File: src/rtl/swc_out_sched_if.sv
// Scheduler-side bundle between the out-scheduler, the queue controllers,
// the output cell FIFOs and the SRAM read engine.
interface swc_out_sched_if #(
    parameter int NPORT = 4,
    parameter int WW    = 4,
    parameter int CW    = (NPORT > 1) ? $clog2(NPORT) : 1
);
    logic [NPORT-1:0]    ptr_rdy;
    logic [NPORT-1:0]    o_cell_bp;
    logic [NPORT*WW-1:0] cfg_weight;
    logic                grant_vld;
    logic [NPORT-1:0]    grant;
    logic [NPORT-1:0]    ptr_ack;
    logic                eng_done;
    logic [CW-1:0]       cur_port;
    logic                err_tmo;

    // Scheduler side: issues grants, consumes readiness and completion.
    modport master (
        input  ptr_rdy, o_cell_bp, cfg_weight, eng_done,
        output grant_vld, grant, ptr_ack, cur_port, err_tmo
    );

    // Queue controllers / read engine side.
    modport slave (
        output ptr_rdy, o_cell_bp, cfg_weight, eng_done,
        input  grant_vld, grant, ptr_ack, cur_port, err_tmo
    );
endinterface

File: src/rtl/swc_out_sched.sv
// Weighted round-robin cell scheduler for the switch core read side.
// One grant outstanding at a time; a port keeps the grant for up to its
// weight in cells per visit, then the scan moves on to the next eligible port.
module swc_out_sched #(
    parameter int NPORT = 4,
    parameter int WW    = 4,
    parameter int TMO   = 64
) (
    input  logic            clk,
    input  logic            rstn,
    swc_out_sched_if.master bus
);
    localparam int CW  = (NPORT > 1) ? $clog2(NPORT) : 1;
    localparam int TCW = $clog2(TMO);

    typedef enum logic [1:0] {
        IDLE  = 2'd0,
        GRANT = 2'd1,
        WAIT  = 2'd2
    } state_t;

    state_t           state_q, state_d;
    logic [WW-1:0]    credit_q, credit_d;
    logic [CW-1:0]    cur_port_q, cur_port_d;
    logic [NPORT-1:0] grant_q, grant_d;
    logic [TCW-1:0]   tmo_cnt_q, tmo_cnt_d;
    logic             err_tmo_q, err_tmo_d;

    logic [NPORT-1:0] elig;
    logic [CW-1:0]    scan_port;
    logic [WW-1:0]    weight_sel;
    logic             grant_vld;

    // Port is eligible when it has a head pointer, no back-pressure and a non-zero weight.
    always_comb begin
        // NOTE: every combinational output gets a default first so no path can infer a latch.
        elig = '0;
        for (int i = 0; i < NPORT; i++) begin
            elig[i] = bus.ptr_rdy[i] & ~bus.o_cell_bp[i] & (bus.cfg_weight[WW*i +: WW] != '0);
        end
    end

    // Round-robin scan: nearest eligible port after cur_port, cur_port itself last.
    always_comb begin
        int base;
        scan_port = cur_port_q;
        // Walking from farthest to nearest lets the nearest eligible port overwrite the rest.
        for (int i = NPORT; i >= 1; i--) begin
            if (elig[(int'(cur_port_q) + i) % NPORT]) begin
                scan_port = CW'((int'(cur_port_q) + i) % NPORT);
            end
        end
        base       = WW * int'(scan_port);
        weight_sel = bus.cfg_weight[base +: WW];
    end

    // State and datapath registers.
    always_ff @(posedge clk or negedge rstn) begin
        if (!rstn) begin
            state_q    <= IDLE;
            credit_q   <= '0;
            cur_port_q <= '0;
            grant_q    <= '0;
            tmo_cnt_q  <= '0;
            err_tmo_q  <= 1'b0;
        end else begin
            // NOTE: non-blocking assignments so every flop samples pre-edge values.
            state_q    <= state_d;
            credit_q   <= credit_d;
            cur_port_q <= cur_port_d;
            grant_q    <= grant_d;
            tmo_cnt_q  <= tmo_cnt_d;
            err_tmo_q  <= err_tmo_d;
        end
    end

    // Next-state and credit/timeout bookkeeping.
    always_comb begin
        state_d    = state_q;
        credit_d   = credit_q;
        cur_port_d = cur_port_q;
        grant_d    = grant_q;
        tmo_cnt_d  = tmo_cnt_q;
        err_tmo_d  = err_tmo_q;
        unique case (state_q)
            IDLE: begin
                if (elig != '0) begin
                    state_d = GRANT;
                    if (elig[cur_port_q] && credit_q != '0) begin
                        // Continue the burst on the current port.
                        credit_d = credit_q - WW'(1);
                        grant_d  = NPORT'(1) << cur_port_q;
                    end else begin
                        // New visit: this grant consumes one cell of the fresh weight.
                        credit_d   = weight_sel - WW'(1);
                        cur_port_d = scan_port;
                        grant_d    = NPORT'(1) << scan_port;
                    end
                end
            end
            GRANT: begin
                // The grant cycle is cycle 0 of the timeout window.
                tmo_cnt_d = TCW'(1);
                state_d   = WAIT;
            end
            WAIT: begin
                if (bus.eng_done) begin
                    state_d = IDLE;
                end else if (tmo_cnt_q == TCW'(TMO - 1)) begin
                    err_tmo_d = 1'b1;
                    credit_d  = '0;
                    state_d   = IDLE;
                end else begin
                    tmo_cnt_d = tmo_cnt_q + TCW'(1);
                end
            end
            default: state_d = IDLE;
        endcase
    end

    // Outputs: grant pulse decoded from the state, everything else straight from flops.
    always_comb begin
        grant_vld     = (state_q == GRANT);
        bus.grant_vld = grant_vld;
        bus.grant     = grant_q;
        bus.ptr_ack   = grant_q & {NPORT{grant_vld}};
        bus.cur_port  = cur_port_q;
        bus.err_tmo   = err_tmo_q;
    end
endmodule

File: src/flat_wrapper.sv
// flat-port wrapper written by rule: the top's interface ports become plain ports
module swc_out_sched_flat 
#(
    parameter int NPORT = 4,
    parameter int WW    = 4,
    parameter int TMO   = 64
)
  (clk, rstn, bus_ptr_rdy, bus_o_cell_bp, bus_cfg_weight, bus_eng_done, bus_grant_vld, bus_grant, bus_ptr_ack, bus_cur_port, bus_err_tmo);
  swc_out_sched_if #(.NPORT(NPORT), .WW(WW)) bus_i ();
  input  logic clk;
  input  logic rstn;
  input wire logic [$bits(bus_i.ptr_rdy)-1:0] bus_ptr_rdy;
  input wire logic [$bits(bus_i.o_cell_bp)-1:0] bus_o_cell_bp;
  input wire logic [$bits(bus_i.cfg_weight)-1:0] bus_cfg_weight;
  input wire logic [$bits(bus_i.eng_done)-1:0] bus_eng_done;
  output wire logic [$bits(bus_i.grant_vld)-1:0] bus_grant_vld;
  output wire logic [$bits(bus_i.grant)-1:0] bus_grant;
  output wire logic [$bits(bus_i.ptr_ack)-1:0] bus_ptr_ack;
  output wire logic [$bits(bus_i.cur_port)-1:0] bus_cur_port;
  output wire logic [$bits(bus_i.err_tmo)-1:0] bus_err_tmo;
  assign bus_i.ptr_rdy = bus_ptr_rdy;
  assign bus_i.o_cell_bp = bus_o_cell_bp;
  assign bus_i.cfg_weight = bus_cfg_weight;
  assign bus_i.eng_done = bus_eng_done;
  assign bus_grant_vld = bus_i.grant_vld;
  assign bus_grant = bus_i.grant;
  assign bus_ptr_ack = bus_i.ptr_ack;
  assign bus_cur_port = bus_i.cur_port;
  assign bus_err_tmo = bus_i.err_tmo;
  swc_out_sched #(.NPORT(NPORT), .WW(WW), .TMO(TMO)) u_core (.clk(clk), .rstn(rstn), .bus(bus_i));
endmodule
File: config.mk
export PLATFORM = asap7
export DESIGN_NAME = swc_out_sched_flat
export DESIGN_NICKNAME = d
export VERILOG_FILES = /design/src/rtl/swc_out_sched_if.sv /design/src/rtl/swc_out_sched.sv /design/src/flat_wrapper.sv
export SDC_FILE = /design/constraint.sdc
export NUM_CORES = 1
export LEC_CHECK = 0
export ABC_AREA = 1
export BUFFER_PORTS_ARGS = -buffer_cell BUFx2_ASAP7_75t_R
export CAP_MARGIN = 20
export CORE_ASPECT_RATIO = 1.75
export CORE_MARGIN = 3
export CORE_UTILIZATION = 55
export CORNER = BC
export CTS_CLUSTER_DIAMETER = 20
export CTS_CLUSTER_SIZE = 40
export DETAILED_ROUTE_END_ITERATION = 10
export GPL_TIMING_DRIVEN = 0
export PLACE_DENSITY = 0.83
export SLEW_MARGIN = 20
export SYNTH_ARGS = -nofsm -noshare
export SYNTH_HDL_FRONTEND = slang
export SYNTH_SLANG_ARGS = --single-unit
File: constraint.sdc
# times in ps, capacitances in fF
create_clock -name clk -period 570 [get_ports clk]
set_input_delay 0 -clock clk [delete_from_list [all_inputs] [get_ports clk]]
set_output_delay 0 -clock clk [all_outputs]
set_load 1 [all_outputs]
File: asap7_excerpts/config.mk
# From asap7/config.mk (excerpt)
# The design's config.mk overrides what is set with ?=.
export DONT_USE_CELLS          = *x1p*_ASAP7* *xp*_ASAP7*
export DONT_USE_CELLS          += SDF* ICG*
export IO_PLACER_H             ?= M4
export IO_PLACER_V             ?= M5
export PLACE_DENSITY ?= 0.60
export MIN_ROUTING_LAYER       ?= M2
export MIN_CLK_ROUTING_LAYER   ?= M4
export MAX_ROUTING_LAYER       ?= M7
File: asap7_excerpts/tech.lef
# From asap7/lef/asap7_tech_1x_201209.lef (excerpt)
LAYER M2
  TYPE ROUTING ;
  DIRECTION HORIZONTAL ;
  WIDTH 0.018 ;
  PITCH 0.045 0.036 ;
END M2
LAYER M3
  TYPE ROUTING ;
  DIRECTION VERTICAL ;
  PITCH 0.036 ;
  WIDTH 0.018 ;
END M3
LAYER M4
  TYPE ROUTING ;
  DIRECTION HORIZONTAL ;
  PITCH 0.048 ;
  WIDTH 0.024 ;
END M4
LAYER M5
  TYPE ROUTING ;
  DIRECTION VERTICAL ;
  PITCH 0.048 ;
  WIDTH 0.024 ;
END M5
LAYER M6
  TYPE ROUTING ;
  DIRECTION HORIZONTAL ;
  PITCH 0.064 ;
  WIDTH 0.032 ;
END M6
LAYER M7
  TYPE ROUTING ;
  DIRECTION VERTICAL ;
  PITCH 0.064 ;
  WIDTH 0.032 ;
  TYPE ROUTING ;
  DIRECTION VERTICAL ;
END M7
# From asap7/lef/asap7sc7p5t_28_R_1x_220121a.lef (excerpt)
SITE asap7sc7p5t
  CLASS CORE ;
  SIZE 0.054 BY 0.270 ;
END asap7sc7p5t
File: asap7_excerpts/setRC.tcl
# From asap7/setRC.tcl (excerpt)
# kohm/um and fF/um, for estimates until the routed wires are extracted.
set_layer_rc -layer M2 -resistance 4.62311E-02 -capacitance 1.84542E-01
set_layer_rc -layer M3 -resistance 3.63251E-02 -capacitance 1.53955E-01
set_layer_rc -layer M4 -resistance 2.03083E-02 -capacitance 1.89434E-01
set_layer_rc -layer M5 -resistance 1.93005E-02 -capacitance 1.71593E-01
set_layer_rc -layer M6 -resistance 1.18619E-02 -capacitance 1.76146E-01
set_layer_rc -layer M7 -resistance 1.25311E-02 -capacitance 1.47030E-01
set_wire_rc -signal -resistance 3.23151E-02 -capacitance 1.73323E-01
set_wire_rc -clock -resistance 5.13971E-02 -capacitance 1.44549E-01
File: asap7_excerpts/cells.lib
/* Excerpt of the cell library that the flow read, with its values unchanged. Cells: for some kinds
   of gate, the type with the most total area after synthesis (run 1). It also covers part of the
   worst setup path after synthesis (run 1). Some of that path's arcs have their delay table, with
   only the index points near the path's slews and loads. Further tables are examples, with their
   first few index points only. Units and nominal conditions, the same in each file, are given once.
   Everything else is left out. */
/* asap7/lib/NLDM/asap7sc7p5t_AO_RVT_FF_nldm_211120.lib.gz */
library (asap7sc7p5t_AO_RVT_FF_nldm_211120) {
  delay_model : table_lookup;
  capacitive_load_unit (1,ff);
  leakage_power_unit : "1pW";
  time_unit : "1ps";
  voltage_unit : "1V";
  nom_temperature : 0;
  nom_voltage : 0.77;
  operating_conditions (PVT_0P77V_0C) {
    process : 1;
    temperature : 0;
    voltage : 0.77;
  }
  cell (AOI21x1_ASAP7_75t_R) {
    area : 0.11664;
    leakage_power () {
      value : 80.7926;
    }
    pin (Y) {
      direction : output;
      function : "(!A1 * !B) + (!A2 * !B)";
    }
    pin (A1) {
      direction : input;
      capacitance : 1.23979;
    }
    pin (A2) {
      direction : input;
      capacitance : 1.08977;
    }
    pin (B) {
      direction : input;
      capacitance : 1.24162;
    }
  }
}
/* asap7/lib/NLDM/asap7sc7p5t_INVBUF_RVT_FF_nldm_220122.lib.gz */
library (asap7sc7p5t_INVBUF_RVT_FF_nldm_211120) {
  lu_table_template (delay_template_7x7_x1) {
    variable_1 : input_net_transition;
    variable_2 : total_output_net_capacitance;
  }
  cell (BUFx12f_ASAP7_75t_R) {
    area : 0.26244;
    pin (Y) {
      direction : output;
      function : "A";
      timing () {
        related_pin : "A";
        timing_sense : positive_unate;
        timing_type : combinational;
        cell_rise (delay_template_7x7_x1) {
          index_1 ("20, 40");
          index_2 ("11.52, 23.04, 46.08");
          values ( \
            "17.655, 20.8807, 26.7487", \
            "21.0962, 24.3763, 30.2871" \
          );
        }
      }
    }
    pin (A) {
      direction : input;
      capacitance : 2.60175;
    }
  }
  cell (INVx3_ASAP7_75t_R) {
    area : 0.0729;
    pin (Y) {
      direction : output;
      function : "!A";
      timing () {
        related_pin : "A";
        timing_sense : negative_unate;
        timing_type : combinational;
        cell_fall (delay_template_7x7_x1) {
          index_1 ("10, 20, 40, 80");
          index_2 ("1.44, 2.88, 5.76");
          values ( \
            "4.88319, 6.47355, 8.99894", \
            "6.05869, 8.23703, 11.5694", \
            "7.5174, 10.3766, 14.8628", \
            "9.16174, 12.9761, 18.9832" \
          );
        }
      }
    }
    pin (A) {
      direction : input;
      capacitance : 1.95945;
    }
  }
}
/* asap7/lib/NLDM/asap7sc7p5t_OA_RVT_FF_nldm_211120.lib.gz */
library (asap7sc7p5t_OA_RVT_FF_nldm_211120) {
  cell (OAI21x1_ASAP7_75t_R) {
    area : 0.11664;
    leakage_power () {
      value : 91.5746;
    }
    pin (Y) {
      direction : output;
      function : "(!A1 * !A2) + (!B)";
    }
    pin (A1) {
      direction : input;
      capacitance : 1.23921;
    }
    pin (A2) {
      direction : input;
      capacitance : 1.07892;
    }
    pin (B) {
      direction : input;
      capacitance : 1.37889;
    }
  }
}
/* asap7/lib/NLDM/asap7sc7p5t_SIMPLE_RVT_FF_nldm_211120.lib.gz */
library (asap7sc7p5t_SIMPLE_RVT_FF_nldm_250407) {
  lu_table_template (delay_template_7x7) {
    variable_1 : input_net_transition;
    variable_2 : total_output_net_capacitance;
  }
  power_lut_template (power_template_7x7) {
    variable_1 : input_transition_time;
    variable_2 : total_output_net_capacitance;
  }
  cell (NOR2x1_ASAP7_75t_R) {
    area : 0.08748;
    cell_leakage_power : 45.8729;
    leakage_power () {
      value : 45.8729;
    }
    pin (Y) {
      direction : output;
      function : "(!A * !B)";
      timing () {
        related_pin : "B";
        timing_sense : negative_unate;
        timing_type : combinational;
        cell_fall (delay_template_7x7) {
          index_1 ("10, 20");
          index_2 ("0.72, 1.44");
          values ( \
            "7.09374, 9.07232", \
            "8.81029, 11.4265" \
          );
        }
      }
      internal_power () {
        related_pin : "B";
        rise_power (power_template_7x7) {
          index_1 ("5, 10, 20");
          index_2 ("0.72, 1.44, 2.88");
          values ( \
            "0.582777, 0.596245, 0.607077", \
            "0.567803, 0.578972, 0.593691", \
            "0.565157, 0.570824, 0.580211" \
          );
        }
      }
    }
    pin (A) {
      direction : input;
      capacitance : 1.08944;
    }
    pin (B) {
      direction : input;
      capacitance : 1.10419;
    }
  }
}
/* asap7/lib/NLDM/asap7sc7p5t_SEQ_RVT_FF_nldm_220123.lib */
library (asap7sc7p5t_SEQ_RVT_FF_nldm_220123) {
  lu_table_template (delay_template_7x7) {
    variable_1 : input_net_transition;
    variable_2 : total_output_net_capacitance;
  }
  power_lut_template (passive_power_template_7x1) {
    variable_1 : input_transition_time;
  }
  cell (DFFASRHQNx1_ASAP7_75t_R) {
    area : 0.37908;
    leakage_power () {
      value : 190.671;
    }
    pin (QN) {
      direction : output;
      function : "IQN";
      timing () {
        related_pin : "CLK";
        timing_sense : non_unate;
        timing_type : rising_edge;
        cell_rise (delay_template_7x7) {
          index_1 ("5, 10");
          index_2 ("0.72, 1.44, 2.88");
          values ( \
            "36.9439, 40.4758, 46.3054", \
            "38.459, 42.001, 47.8334" \
          );
        }
      }
    }
    pin (CLK) {
      direction : input;
      capacitance : 0.503152;
      internal_power () {
        when : "(!D * !RESETN * !SETN * !QN)";
        rise_power (passive_power_template_7x1) {
          index_1 ("5, 10, 20");
          values ( \
            "0.3345, 0.32966, 0.324972" \
          );
        }
      }
    }
    pin (D) {
      direction : input;
      capacitance : 0.623429;
    }
    pin (RESETN) {
      direction : input;
      capacitance : 0.802909;
    }
    pin (SETN) {
      direction : input;
      capacitance : 1.16446;
    }
    ff (IQN,IQNN) {
      clear : "!SETN";
      clocked_on : "CLK";
      next_state : "!D";
      preset : "!RESETN";
    }
  }
}
[Word-level counts from Yosys, hierarchy flattened]
Index checks and enable logic that the tools add are counted.
Storage, ports and cells
  flip-flop bits (word level): 19
  output and inout port bits: 12
  logic and storage cells: 99
Cells by class
  $add $sub $neg: 7
  magnitude comparators: 5
  equal/unequal tests: 8
  shift operators: 3
  multiplexer cells: 31
  bitwise logic cells: 19
  reductions and logical operators: 20
Operator list (number)
  $reduce_bool A4 Y1: 6
  $mux W4: 5
  $lt A3 B4 Y1 const B: 4
  $shiftx A16 B5 Y4: 1
  $mux W2: 7
  $mux W6: 2
  $pmux W6 S2: 1
  $bmux W1 S2: 5
  $mux W1: 9
  $reduce_and A3 Y1: 3
  $and A1 B1 Y1: 8
  $pmux W4 S2: 1
  $reduce_or A2 Y1: 4
  $shl A1 B2 Y4 const A: 2
  $sub A4 B1 Y4 const B: 2
  $add A6 B1 Y6 const B: 1
  $eq A6 B6 Y1 const B: 1
  $not A1 Y1: 6
  $pmux W2 S3: 1
  $add A2 B1 Y2 const B: 2
  $add A2 B2 Y2 const B: 2
  $and A1 B1 Y1 const A: 4
  $and A4 B4 Y4: 1
  $ne A2 B1 Y1 const B: 2
  other kinds (10): 13

[Logic depth before layout (Yosys ltp)]
Gate-level depths: netlist (run 1).
  word-level depth: 15
  gate-level depth with buffers: 15
  depth with buffers taken out: 15

[Worst setup path after synthesis (run 1)]
Ideal clock, no wire load.
  path type: register to register
  start point: register u_core.cur_port_q[0], in the netlist u_core.bus.cur_port[0]
  end point: register u_core.credit_q[2]
  setup time: 15.2 ps
  arrival time: 262.8 ps
  data required time: 554.8 ps
  path slack: 291.9 ps
  cell stages (with the launch flop): 15
  buffers on the path: 1
  clock period less this slack: 278.1 ps
  cell sequence: DFFASRHQNx1 > BUFx12f > XNOR2x1 > INVx3 > AOI21x1 > NOR2x1 > OAI21x1 > XOR2x2 > INVx6 > NOR2x1 > OAI21x1 > OAI21x1 > AND2x4 > XOR2x1 > OAI21x1
On the way
  cells in the longest elaborated chain, start to end: 13
  elaborated cells on any way between the ends: 28
  those cells by class: add/sub: 5; shift: 1; mux: 21; reduce/logical: 1
Ends and longest elaborated chain
  start, declared: line swc_out_sched.sv:24  | logic [CW-1:0] cur_port_q, cur_port_d;
  start signal, assigned: line swc_out_sched.sv:70  | cur_port_q <= cur_port_d;
  $add A2 B1 Y2: line swc_out_sched.sv:49, swc_out_sched.sv:50
  $bmux W1 S2: line swc_out_sched.sv:49  | if (elig[(int'(cur_port_q) + i) % NPORT]) begin
  $mux W1 (not written as such) (2 in a row): line swc_out_sched.sv:49
  $mux W2 (4 in a row): line swc_out_sched.sv:49
  $shiftx A16 B5 Y4: line swc_out_sched.sv:54  | weight_sel = bus.cfg_weight[base +: WW];
  $sub A4 B1 Y4: line swc_out_sched.sv:95  | credit_d = weight_sel - WW'(1);
  $mux W4 (*): line swc_out_sched.sv:89  | if (elig[cur_port_q] && credit_q != '0) begin
  $mux W4 (*): line swc_out_sched.sv:87  | if (elig != '0) begin
  $pmux W4 S2 (*): line swc_out_sched.sv:85  | unique case (state_q)
  end signal, assigned: line swc_out_sched.sv:69  | credit_q <= credit_d;
  end, declared: line swc_out_sched.sv:23  | logic [WW-1:0] credit_q, credit_d;
Every way passes the cells marked *; elsewhere a longest branch is shown, timed or not. The select of a mux whose other input is x is not followed.
A chain may end at the register's enable or synchronous reset.

[Final worst setup path (run 1)]
Same ends and word-level chain as after synthesis.

[Cells and area after synthesis (run 1), for the excerpt's cell types]
Instances and area
  DFFASRHQNx1: number 19, area of all instances 7.203 µm²
  NOR2x1: number 30, area of all instances 2.624 µm²
  OAI21x1: number 19, area of all instances 2.216 µm²
  AOI21x1: number 15, area of all instances 1.750 µm²
  BUFx12f: number 1, area of all instances 0.262 µm²
  INVx3: number 1, area of all instances 0.073 µm²
  other types (24): number 115, area of all instances 10.031 µm²
  all cells: number 200, area of all instances 24.159 µm²

[Worst setup path after synthesis (run 1), arc by arc]
Ideal clock, no wire load.
Launch
  path type: register to register
  clock arrival at the launching flip-flop: 0.0 ps
Arcs
  DFFASRHQNx1: arc CLK->QN, edge in and out rise->rise, input slew 0.0 ps, load capacitance 2.60 fF, arc delay 43.7 ps
  BUFx12f: arc A->Y, edge in and out rise->rise, input slew 25.7 ps, load capacitance 14.70 fF, arc delay 19.5 ps
  XNOR2x1: arc A->Y, edge in and out rise->rise, input slew 12.7 ps, load capacitance 4.44 fF, arc delay 22.5 ps
  INVx3: arc A->Y, edge in and out rise->fall, input slew 31.6 ps, load capacitance 2.48 fF, arc delay 8.8 ps
  AOI21x1: arc B->Y, edge in and out fall->rise, input slew 10.8 ps, load capacitance 1.73 fF, arc delay 12.0 ps
  NOR2x1: arc B->Y, edge in and out rise->fall, input slew 17.0 ps, load capacitance 1.22 fF, arc delay 10.0 ps
  OAI21x1: arc A1->Y, edge in and out fall->rise, input slew 12.5 ps, load capacitance 2.57 fF, arc delay 14.7 ps
  XOR2x2: arc A->Y, edge in and out rise->fall, input slew 21.4 ps, load capacitance 12.12 fF, arc delay 38.7 ps
  INVx6: arc A->Y, edge in and out fall->rise, input slew 34.1 ps, load capacitance 7.19 fF, arc delay 12.9 ps
  NOR2x1: arc B->Y, edge in and out rise->fall, input slew 15.6 ps, load capacitance 1.22 fF, arc delay 9.7 ps
  OAI21x1: arc A1->Y, edge in and out fall->rise, input slew 10.6 ps, load capacitance 1.08 fF, arc delay 10.2 ps
  OAI21x1: arc A2->Y, edge in and out rise->fall, input slew 15.1 ps, load capacitance 3.93 fF, arc delay 14.6 ps
  AND2x4: arc B->Y, edge in and out fall->fall, input slew 22.5 ps, load capacitance 2.78 fF, arc delay 18.7 ps
  XOR2x1: arc A->Y, edge in and out fall->fall, input slew 7.3 ps, load capacitance 1.08 fF, arc delay 17.4 ps
  OAI21x1: arc A2->Y, edge in and out fall->rise, input slew 14.9 ps, load capacitance 0.62 fF, arc delay 9.4 ps
At the end point
  arrival time: 262.8 ps
  data required time: 554.8 ps
  path slack: 291.9 ps

==> results of run 1 <==
-- worst reg2reg max path, stage delays in order, from the launching register on --
cell	delay, ps
DFFASRHQNx1	51
BUFx12f	19
XNOR2x1	27
INVx3	10
AOI21x1	13
NOR2x1	11
OAI21x1	16
XOR2x2	40
INVx6	18
NOR2x1	11
OAI21x1	11
OAI21x1	16
AND2x4	20
XOR2x1	18
OAI21x1	10
-- through the flow --
| step | total power [W] | cells | hold slack, ps |
|---|---|---|---|
| after floorplan | 0.000475 | 218 | -16.9 |
| after global placement | 0.000519 | 318 | 8.68 |
| after detailed placement | 0.000523 | 318 | 8.60 |
| after CTS | 0.000557 | 325 | 3.29 |
| after global routing | 0.000580 | 325 | 3.46 |
| final | 0.000554 | 325 | 3.23 |
-- kinds of logic (layout without fill, tap and decap cells) --
family                    Yosys count  count (layout)  synth area share [%]
AOI/OAI and AO/OA                  56              56                  26.4
xor gates and xnor gates            4               4                  2.78
buffers and inverters              40              85                  9.66
DFF                                19              19                  29.8
other                               1              19                 0.181
and+or+nand+nor                    80              80                  31.1
-- power by group through the flow --
stage	sequential [W]	clock, W	combinational [W]
3_5_place_dp	0.0000928	0	0.000431
3_3_place_gp	0.0000926	0	0.000426
4_1_cts	0.0000917	0.0000349	0.000431
2_1_floorplan	0.0000903	0	0.000385
5_1_grt	0.0000930	0.0000361	0.000451
6_report	0.0000915	0.0000344	0.000429
-- path summary, 6_finish.rpt --
path                                              endpoint                                from  slack (ps)  cells after the start
max in group asynchronous  u_core.bus.grant[1]$_DFFE_PN0P_                                rstn         550                      4
min in group clk            u_core.bus.err_tmo$_DFFE_PN0P_                        bus_eng_done           4                      5
hold / removal             u_core.tmo_cnt_q[5]$_DFFE_PN0P_                                rstn           3                      4
setup reg to reg            u_core.credit_q[2]$_DFFE_PN0P_  u_core.bus.cur_port[0]$_DFFE_PN0P_         270                     14
hold reg to reg             u_core.bus.err_tmo$_DFFE_PN0P_      u_core.bus.err_tmo$_DFFE_PN0P_          38                      1
setup / recovery            u_core.credit_q[2]$_DFFE_PN0P_  u_core.bus.cur_port[0]$_DFFE_PN0P_         270                     14
-- layer usage --
layer | vias to the layer above | routed length (um)
M1 | 747 | -
M4 | 12 | 71
M5 | 0 | 28
M3 | 69 | 262
M2 | 915 | 142
M7 | - | 0
M6 | 0 | 0
-- cell type report --
cell class,instances,area [um^2],share of cell area [%]
tie,19,0.831,2.75
inverter,37,1.84,6.08
tap,62,1.81,5.99
clock buffer,4,0.452,1.50
timing repair buffer,41,2.99,9.90
buffer,3,0.496,1.64
sequential,19,7.20,23.9
multi-input combinational,140,14.6,48.3
-- state kept, by name, summed over array words and instances, names as in the netlist --
name and count:
u_core.state_q 2, u_core.bus.err_tmo 1, u_core.tmo_cnt_q 6, u_core.credit_q 4
u_core.bus.cur_port 2, u_core.bus.grant 4
-- Yosys cell counts, types with 2 or more instances --
library cell	n	share of area (%)
AOI21x1	15	7.2
INVx1	33	6.0
OR2x4	3	1.4
OAI22x1	5	3.0
OA21x2	2	0.84
AND3x1	11	4.0
DFFASRHQNx1	19	30
NAND2x1	12	4.3
AND2x2	12	4.3
AO22x1	2	1.1
OAI21x1	19	9.2
AO21x1	11	4.0
OR2x2	5	1.8
NOR2x1	30	11
NAND3x1	5	3.3
XOR2x2	2	1.3
-- what timing repair did --
item	CTS	global route
hold buffers	3	0
gates resized for setup	0	0
endpoints found under the hold margin	19	0
==> results.yml, run 1 <==
outcome:
  outcome: "finished, final reports clean"
route:
  routed_via_density: 5.36
  drtIter0Drc: 21
  routed_wl_um: 504
  drcViolationCount: 0
  antenna_left: 0
  drt-pass1-iter-count: 2
  num_vias: 1743
  post_drt_wl_per_cell_um: 1.55
synth:
  seq_area_frac_synth_pct: 29.8
  synthFlopType: "DFFASRHQNx1"
  synth.distinct_cells: 30
  synth_area_per_cell_um2: 0.121
  yosys_warnings: 1
  ys_ff_latch: 19
  synth_area_um2: 24.2
  synthArstFlopShare_pct: 100
  syn_inst: 200
run:
  drv_cap: 0
placed_design:
  io_buffers: 38
  dpl.hpwl_um: 463
  pre_cts_slack_ps: 274
  place_congestion: 0.510
  postPlaceCellArea_um2: 29.5
global_route:
  gr-total-overflow: 0
  busiest_layer: "M3"
  grt_max_degree: 20
  grt_use_total_pct: 3.93
  m2_usage_pct: 5.75
  use_m4_pct: 2.77
  grt_pass1_vias: 1853
  grt.m3_usage_pct: 8.73
  grt_pass1_wl_um: 835
sta:
  rsz0062_at_grt: "false"
  final_max_slew_viol_count: 0
  fin_crit_ps: 300
  worst_pin_slew_ps: 66.2
  setup_tns_ps: 0
  setup_ws_ps: 270
  setup_viol: 0
  period_share_pct: 52.6
  finalHoldViolations: 0
  fin_worst_skew_ps: 2.80
  max_freq_mhz: 3340
  slew_headroom_pct: 79.3
power:
  p_sw_w: 0.000284
  p_clk_share_pct: 6.2
  p_per_area_mw_per_mm2: 18400
  leakage_nw: 15.5
  p_int_w: 0.000270
  combPwrFrac_pct: 77.3
  p_seq_share_pct: 16.5
  peakVddDrop_uv: 5360
  power_switching_share_pct: 51.3
cts:
  path_clk_slew_ps: 24
  cts_root_buffer: "BUFx2"
  clock_latency_ps: 33
  cts_tree: "built"
  cts_setup_buffers: 0
  cts_sinks: 19
  cts_made_buffers: 3
  cts_buffer_depth: 2
  cts_htree_levels: 1
worst_hold_path:
  hold_class: "in2async"
critical_path:
  crit_slowest_cell: "DFFASRHQNx1"
  crit_top_cell: "OAI21x1"
  max_stage_delay_ps: 51
  path_buf_inv: 3
  required_ps: 593
  critical_path_class: "reg2reg"
  critPathLaunchType: "register"
  worstPathCellList: "BUFx12f > XNOR2x1 > INVx3 > AOI21x1 > NOR2x1 > OAI21x1 > XOR2x2 > INVx6 > NOR2x1 > OAI21x1 > OAI21x1 > AND2x4 > XOR2x1 > OAI21x1"
  critPathTopFamily: "XOR/XNOR gates"
  path_max_fanout: 10
  cp-end-kind: "register"
  cp.arrival_ps: 323
floorplanning:
  die_w_um: 11.0
  io_pins: 39
  coreArea_um2: 41.6
  fp.dieH_um: 14.8
  num_rows: 31
  initial_core_util_pct: 58.1
  fp.dieArea_um2: 163
layout:
  final_common_cell: "BUFx2"
  fin_nets: 291
  diodes: 0
  final_core_util_pct: 72.6
  syn2layout_area_growth_pct: 25.0
  drive_gt1_share_pct: 29.3
  mostFrequentLayoutCells: "BUFx2, INVx1, NOR2x1"
  fill_cells: 245
  design_area_um2: 30.2
No activity file was read; power rests on OpenSTA's default activity.
==> inputs of run 2 (changes only) <==
- clock period: 570 -> 293 ps (I/O delays scaled with it)
==> run 2 against run 1 <==
Non-clock buffer count is 11 higher. Cell count is 3.4% higher. Via count is 3.7% higher. Hold slack worse by 0.85 ps. Fmax is 4.3% higher. Sequential cell count stayed put. Worst setup slack worse by 260 ps. Highest routed layer unchanged. Global-route usage hardly changed. Routed wire length is 4.6% higher.
==> results.yml, run 2 (synthesis results as in run 1) <==
outcome:
  outcome: "finished, final reports clean"
placed_design:
  io_buffers: 38
  place_congestion: 0.510
  postPlaceCellArea_um2: 29.5
  dpl.hpwl_um: 463
critical_path:
  path_buf_inv: 3
  cp-end-kind: "register"
  crit_slowest_cell: "DFFASRHQNx1"
  worstPathCellList: "BUFx12 > XNOR2x1 > INVx3 > AOI21x1 > NOR2x1 > OAI21x1 > XOR2x2 > BUFx6f > OAI21x1 > NOR2x1 > OAI21x1 > AND2x4 > XOR2x1 > OAI21x1"
  path_max_fanout: 7
  critical_path_class: "reg2reg"
  critPathLaunchType: "register"
  critPathTopFamily: "XOR/XNOR gates"
  max_stage_delay_ps: 46
  crit_top_cell: "OAI21x1"
  required_ps: 317
  cp.arrival_ps: 311
sta:
  rsz0062_at_grt: "true"
  setup_viol: 0
  whs_ps: 2.38
  slew_headroom_pct: 79.7
  fin_crit_ps: 287
  worst_pin_slew_ps: 65.1
  period_share_pct: 98.0
  final_max_slew_viol_count: 0
  max_freq_mhz: 3480
  fin_worst_skew_ps: 3.32
  finalHoldViolations: 0
cts:
  cts_sinks: 19
  cts_tree: "built"
  path_clk_slew_ps: 25
  cts_root_buffer: "BUFx2"
  cts_made_buffers: 3
  cts_buffer_depth: 2
  cts_htree_levels: 1
  clock_latency_ps: 34
global_route:
  grt_pass1_vias: 1871
  grt_max_degree: 20
  grt_pass1_wl_um: 843
  grt_use_total_pct: 3.97
  gr-total-overflow: 0
layout:
  fin_nets: 302
  syn2layout_area_growth_pct: 29.9
  fill_cells: 233
  final-seq-area_um2: 7.20
  largest_reg_flops: 6
  final_common_cell: "BUFx2"
  top_register: "u_core.tmo_cnt_q"
  mostFrequentLayoutCells: "BUFx2, INVx1, NOR2x1"
  diodes: 0
  multi_input_area_um2: 14.7
  drive_gt1_share_pct: 33.6
  design_area_um2: 31.4
route:
  antenna_left: 0
  num_vias: 1808
  post_drt_wl_per_cell_um: 1.57
  drcViolationCount: 0
  routed_via_density: 5.38
  drtIter0Drc: 17
  routed_wl_um: 527
  drt-pass1-iter-count: 2
floorplanning:
  fp.dieH_um: 14.8
  io_pins: 39
  coreArea_um2: 41.6
  num_rows: 31
  fp.dieArea_um2: 163
  die_w_um: 11.0
  initial_core_util_pct: 58.1
run:
  drv_cap: 0
worst_hold_path:
  hold_class: "in2async"
[run 2: changes by cell type in the layout (fill, tap and decap cells not counted)]
cell	delta
AO21x2	+1
AO21x1	-1
BUFx3	+9
BUFx12f	-1
INVx2	+1
BUFx6f	+2
NOR2x1	-2
NOR2x2	+2
INVx1	-1
BUFx12	+1
[run 2: final timing paths]
check	startpoint	end	slack [ps]	cells after the start
min in group clk	bus_eng_done	u_core.bus.err_tmo$_DFFE_PN0P_	3	5
max in group asynchronous	rstn	u_core.bus.cur_port[1]$_DFFE_PN0P_	272	4
worst min-delay path	rstn	u_core.tmo_cnt_q[5]$_DFFE_PN0P_	2	4
worst max register to register	u_core.bus.cur_port[0]$_DFFE_PN0P_	u_core.credit_q[2]$_DFFE_PN0P_	6	14
worst max-delay path	u_core.bus.cur_port[0]$_DFFE_PN0P_	u_core.credit_q[2]$_DFFE_PN0P_	6	14
worst min register to register	u_core.bus.err_tmo$_DFFE_PN0P_	u_core.bus.err_tmo$_DFFE_PN0P_	38	1
[run 2: metal layers]
metal,vias to the layer above,track usage [%],wire (um)
M5,0,1.91,28
M7,-,0,0
M4,12,2.77,72
M6,0,0,0
M2,960,5.82,148
M1,768,-,-
M3,68,8.84,277
[run 2: area by class of cell]
| cell class | instances | area share [%] |
|---|---|---|
| multi-input cells | 140 | 46.9 |
| flip-flops and latches | 19 | 22.9 |
| repair buffers | 52 | 13.0 |
| inverters | 37 | 5.90 |
| well taps | 62 | 5.76 |
| tie cells | 19 | 2.65 |
| plain buffers | 3 | 1.49 |
| clock buffers | 4 | 1.44 |
[run 2: timing repair]
item / in CTS / in global routing
pin swaps: 2 / 10
setup buffers: 1 / 10
hold buffers: 3 / 0
endpoints found under the hold margin: 19 / 0
gates cloned: 0 / 0
endpoints found under the setup margin: 2 / 3
resized for setup: 1 / 4
[run 2: metrics by stage]
stage | std cells | setup TNS (ps) | util, % | setup slack, ps
after detailed placement | 318 | -2.80 | 71.0 | -2.52
after floorplan | 218 | 0 | - | 14.9
after global placement | 318 | -1.43 | 71.0 | -1.43
final | 336 | 0 | 75.5 | 5.75
after global routing | 336 | -9.18 | 75.5 | -4.82
after CTS | 326 | 0 | 73.0 | 0.309
[run 2: worst reg2reg max path: cells and delay by family (launching register included)]
family / cells / stage delay [ps]
compound gates: 5 / 54
xor+xnor: 3 / 82
buf+inv: 3 / 54
flops: 1 / 46
simple gates: 3 / 41
Power of run 2 is not shown: default switching activity piles up to over one toggle a cycle in this logic, so the estimate is an artifact.
==> inputs of run 3 (changes only) <==
- CORE_MARGIN: 3 -> 1.5
- GPL_ROUTABILITY_DRIVEN: default -> 1
==> run 3 against run 2 <==
Worst setup slack worse by 2.8 ps. Via count rose by 0.33%. Global-route usage is 2.0 points higher. Die area is 42% lower. Fmax decreased by 0.95%. First-iteration DRC count is 12% lower. Clock-buffer cell count stayed put. Hold slack improved by 1.7 ps. Sequential cell count is the same. Utilization down 3.7 points. Cell count decreased by 0.60%.
==> results.yml, run 3 (synthesis results as in run 1) <==
outcome:
  outcome: "finished, final reports clean"
route:
  antenna_left: 0
  post_drt_wl_per_cell_um: 1.38
  num_vias: 1814
  routed_via_density: 5.43
  drt-pass1-iter-count: 4
  drcViolationCount: 0
  routed_wl_um: 461
  drtIter0Drc: 15
cts:
  cts_htree_levels: 1
  cts_root_buffer: "BUFx2"
  path_clk_slew_ps: 22
  clock_latency_ps: 33
  cts_sinks: 19
  cts_buffer_depth: 2
  cts_tree: "built"
  cts_made_buffers: 3
sta:
  finalHoldViolations: 0
  fin_crit_ps: 290
  max_freq_mhz: 3450
  period_share_pct: 99.0
  slew_headroom_pct: 79.5
  final_max_slew_viol_count: 0
  rsz0062_at_grt: "true"
  worst_pin_slew_ps: 65.7
  setup_viol: 0
  fin_worst_skew_ps: 2.67
floorplanning:
  initial_core_util_pct: 56.3
  io_pins: 39
  fp.dieArea_um2: 94.3
  num_rows: 32
  fp.dieH_um: 11.8
  die_w_um: 8.01
  coreArea_um2: 42.9
critical_path:
  cp-end-kind: "register"
  crit_top_cell: "OAI21x1"
  required_ps: 315
  cp.arrival_ps: 312
  worstPathCellList: "BUFx12 > XNOR2x1 > INVx3 > AOI21x1 > NOR2x1 > OAI21x1 > XOR2x2 > INVx6 > NOR2x2 > OAI21x1 > OAI21x1 > AND2x4 > XOR2x1 > OAI21x1"
  max_stage_delay_ps: 46
  crit_slowest_cell: "DFFASRHQNx1"
  path_buf_inv: 3
  critical_path_class: "reg2reg"
  critPathTopFamily: "XOR/XNOR gates"
  critPathLaunchType: "register"
  path_max_fanout: 8
global_route:
  grt_max_degree: 20
  gr-total-overflow: 0
  grt_use_total_pct: 5.96
  grt_pass1_wl_um: 758
  grt_pass1_vias: 1809
layout:
  final_common_cell: "BUFx2"
  multi_input_area_um2: 14.7
  drive_gt1_share_pct: 32.2
  final-seq-area_um2: 7.20
  largest_reg_flops: 6
  top_register: "u_core.tmo_cnt_q"
  diodes: 0
  mostFrequentLayoutCells: "BUFx2, INVx1, NOR2x1"
  fin_nets: 298
  instances_no_fill: 334
  fill_cells: 250
  syn2layout_area_growth_pct: 27.5
placed_design:
  dp.cells: 320
  dpl.hpwl_um: 403
  place_congestion: 0.532
  io_buffers: 38
run:
  drv_cap: 0
worst_hold_path:
  hold_class: "in2reg"
## run 3: changes by cell type in the layout (fill, tap and decap cells not counted)
| cell | previous run | this run |
|---|---|---|
| BUFx12 | 2 | 1 |
| AO21x1 | 10 | 11 |
| AO21x2 | 1 | 0 |
| BUFx6f | 3 | 1 |
| BUFx2 | 44 | 45 |
| BUFx3 | 10 | 8 |
## run 3: metal layers
layer | global-route usage [%] | share of wire (%) | vias to the layer above | routed length [um]
M4 | 1.57 | 6.3 | 10 | 29
M5 | 1.90 | 2.6 | 0 | 12
M6 | 0 | 0 | 0 | 0
M7 | 0 | 0 | - | 0
M3 | 15.1 | 59 | 60 | 271
M1 | - | - | 760 | -
M2 | 9.80 | 32 | 984 | 147
## run 3: worst paths after layout
check,startpoint,end,slack [ps],cells after the start
min in group asynchronous,rstn,u_core.tmo_cnt_q[5]$_DFFE_PN0P_,5,4
min,bus_eng_done,u_core.bus.err_tmo$_DFFE_PN0P_,4,5
max in group asynchronous,rstn,u_core.bus.grant[2]$_DFFE_PN0P_,272,4
min reg2reg,u_core.bus.err_tmo$_DFFE_PN0P_,u_core.bus.err_tmo$_DFFE_PN0P_,38,1
max,u_core.bus.cur_port[0]$_DFFE_PN0P_,u_core.credit_q[2]$_DFFE_PN0P_,3,14
max reg2reg,u_core.bus.cur_port[0]$_DFFE_PN0P_,u_core.credit_q[2]$_DFFE_PN0P_,3,14
## run 3: worst register-to-register path, delay by kind of cell, from the launching register on
family                    cells  stage delay [ps]
AOI/OAI and AO/OA             5               59
xor gates and xnor gates      3               81
DFF                           1               46
buffers and inverters         3               52
and+or+nand+nor               3               42
## run 3: cell type report
type                    instances  share of cell area, %
repair buffers                 48                   11.7
multi-input cells             140                   47.7
inverters                      37                   6.01
tie cells                      19                   2.70
flip-flops and latches         19                   23.4
plain buffers                   3                   1.51
clock buffers                   4                  0.947
well taps                      64                   6.06
## run 3: what timing repair did
item / in CTS / in global routing
pin swaps: 2 / 8
hold endpoints to repair: 19 / 0
hold buffers: 3 / 0
gates resized for setup: 1 / 3
cloned: 0 / 0
setup buffers: 2 / 5
setup endpoints to repair: 2 / 3
## run 3: through the flow
step	utilization (%)	worst slack [ps]	cell area [um^2]	hold WS, ps	TNS, ps
after CTS	70.6	0.234	30.3	3.43	0
after detailed placement	68.9	-2.30	29.6	9.16	-2.30
final	71.8	2.99	30.8	4.08	0
after floorplan	-	14.9	24.9	-16.9	0
after global placement	68.9	-1.12	29.6	8.52	-1.12
after global routing	71.8	-6.95	30.8	5.25	-14.9
Power of run 3 is left out for the same reason.
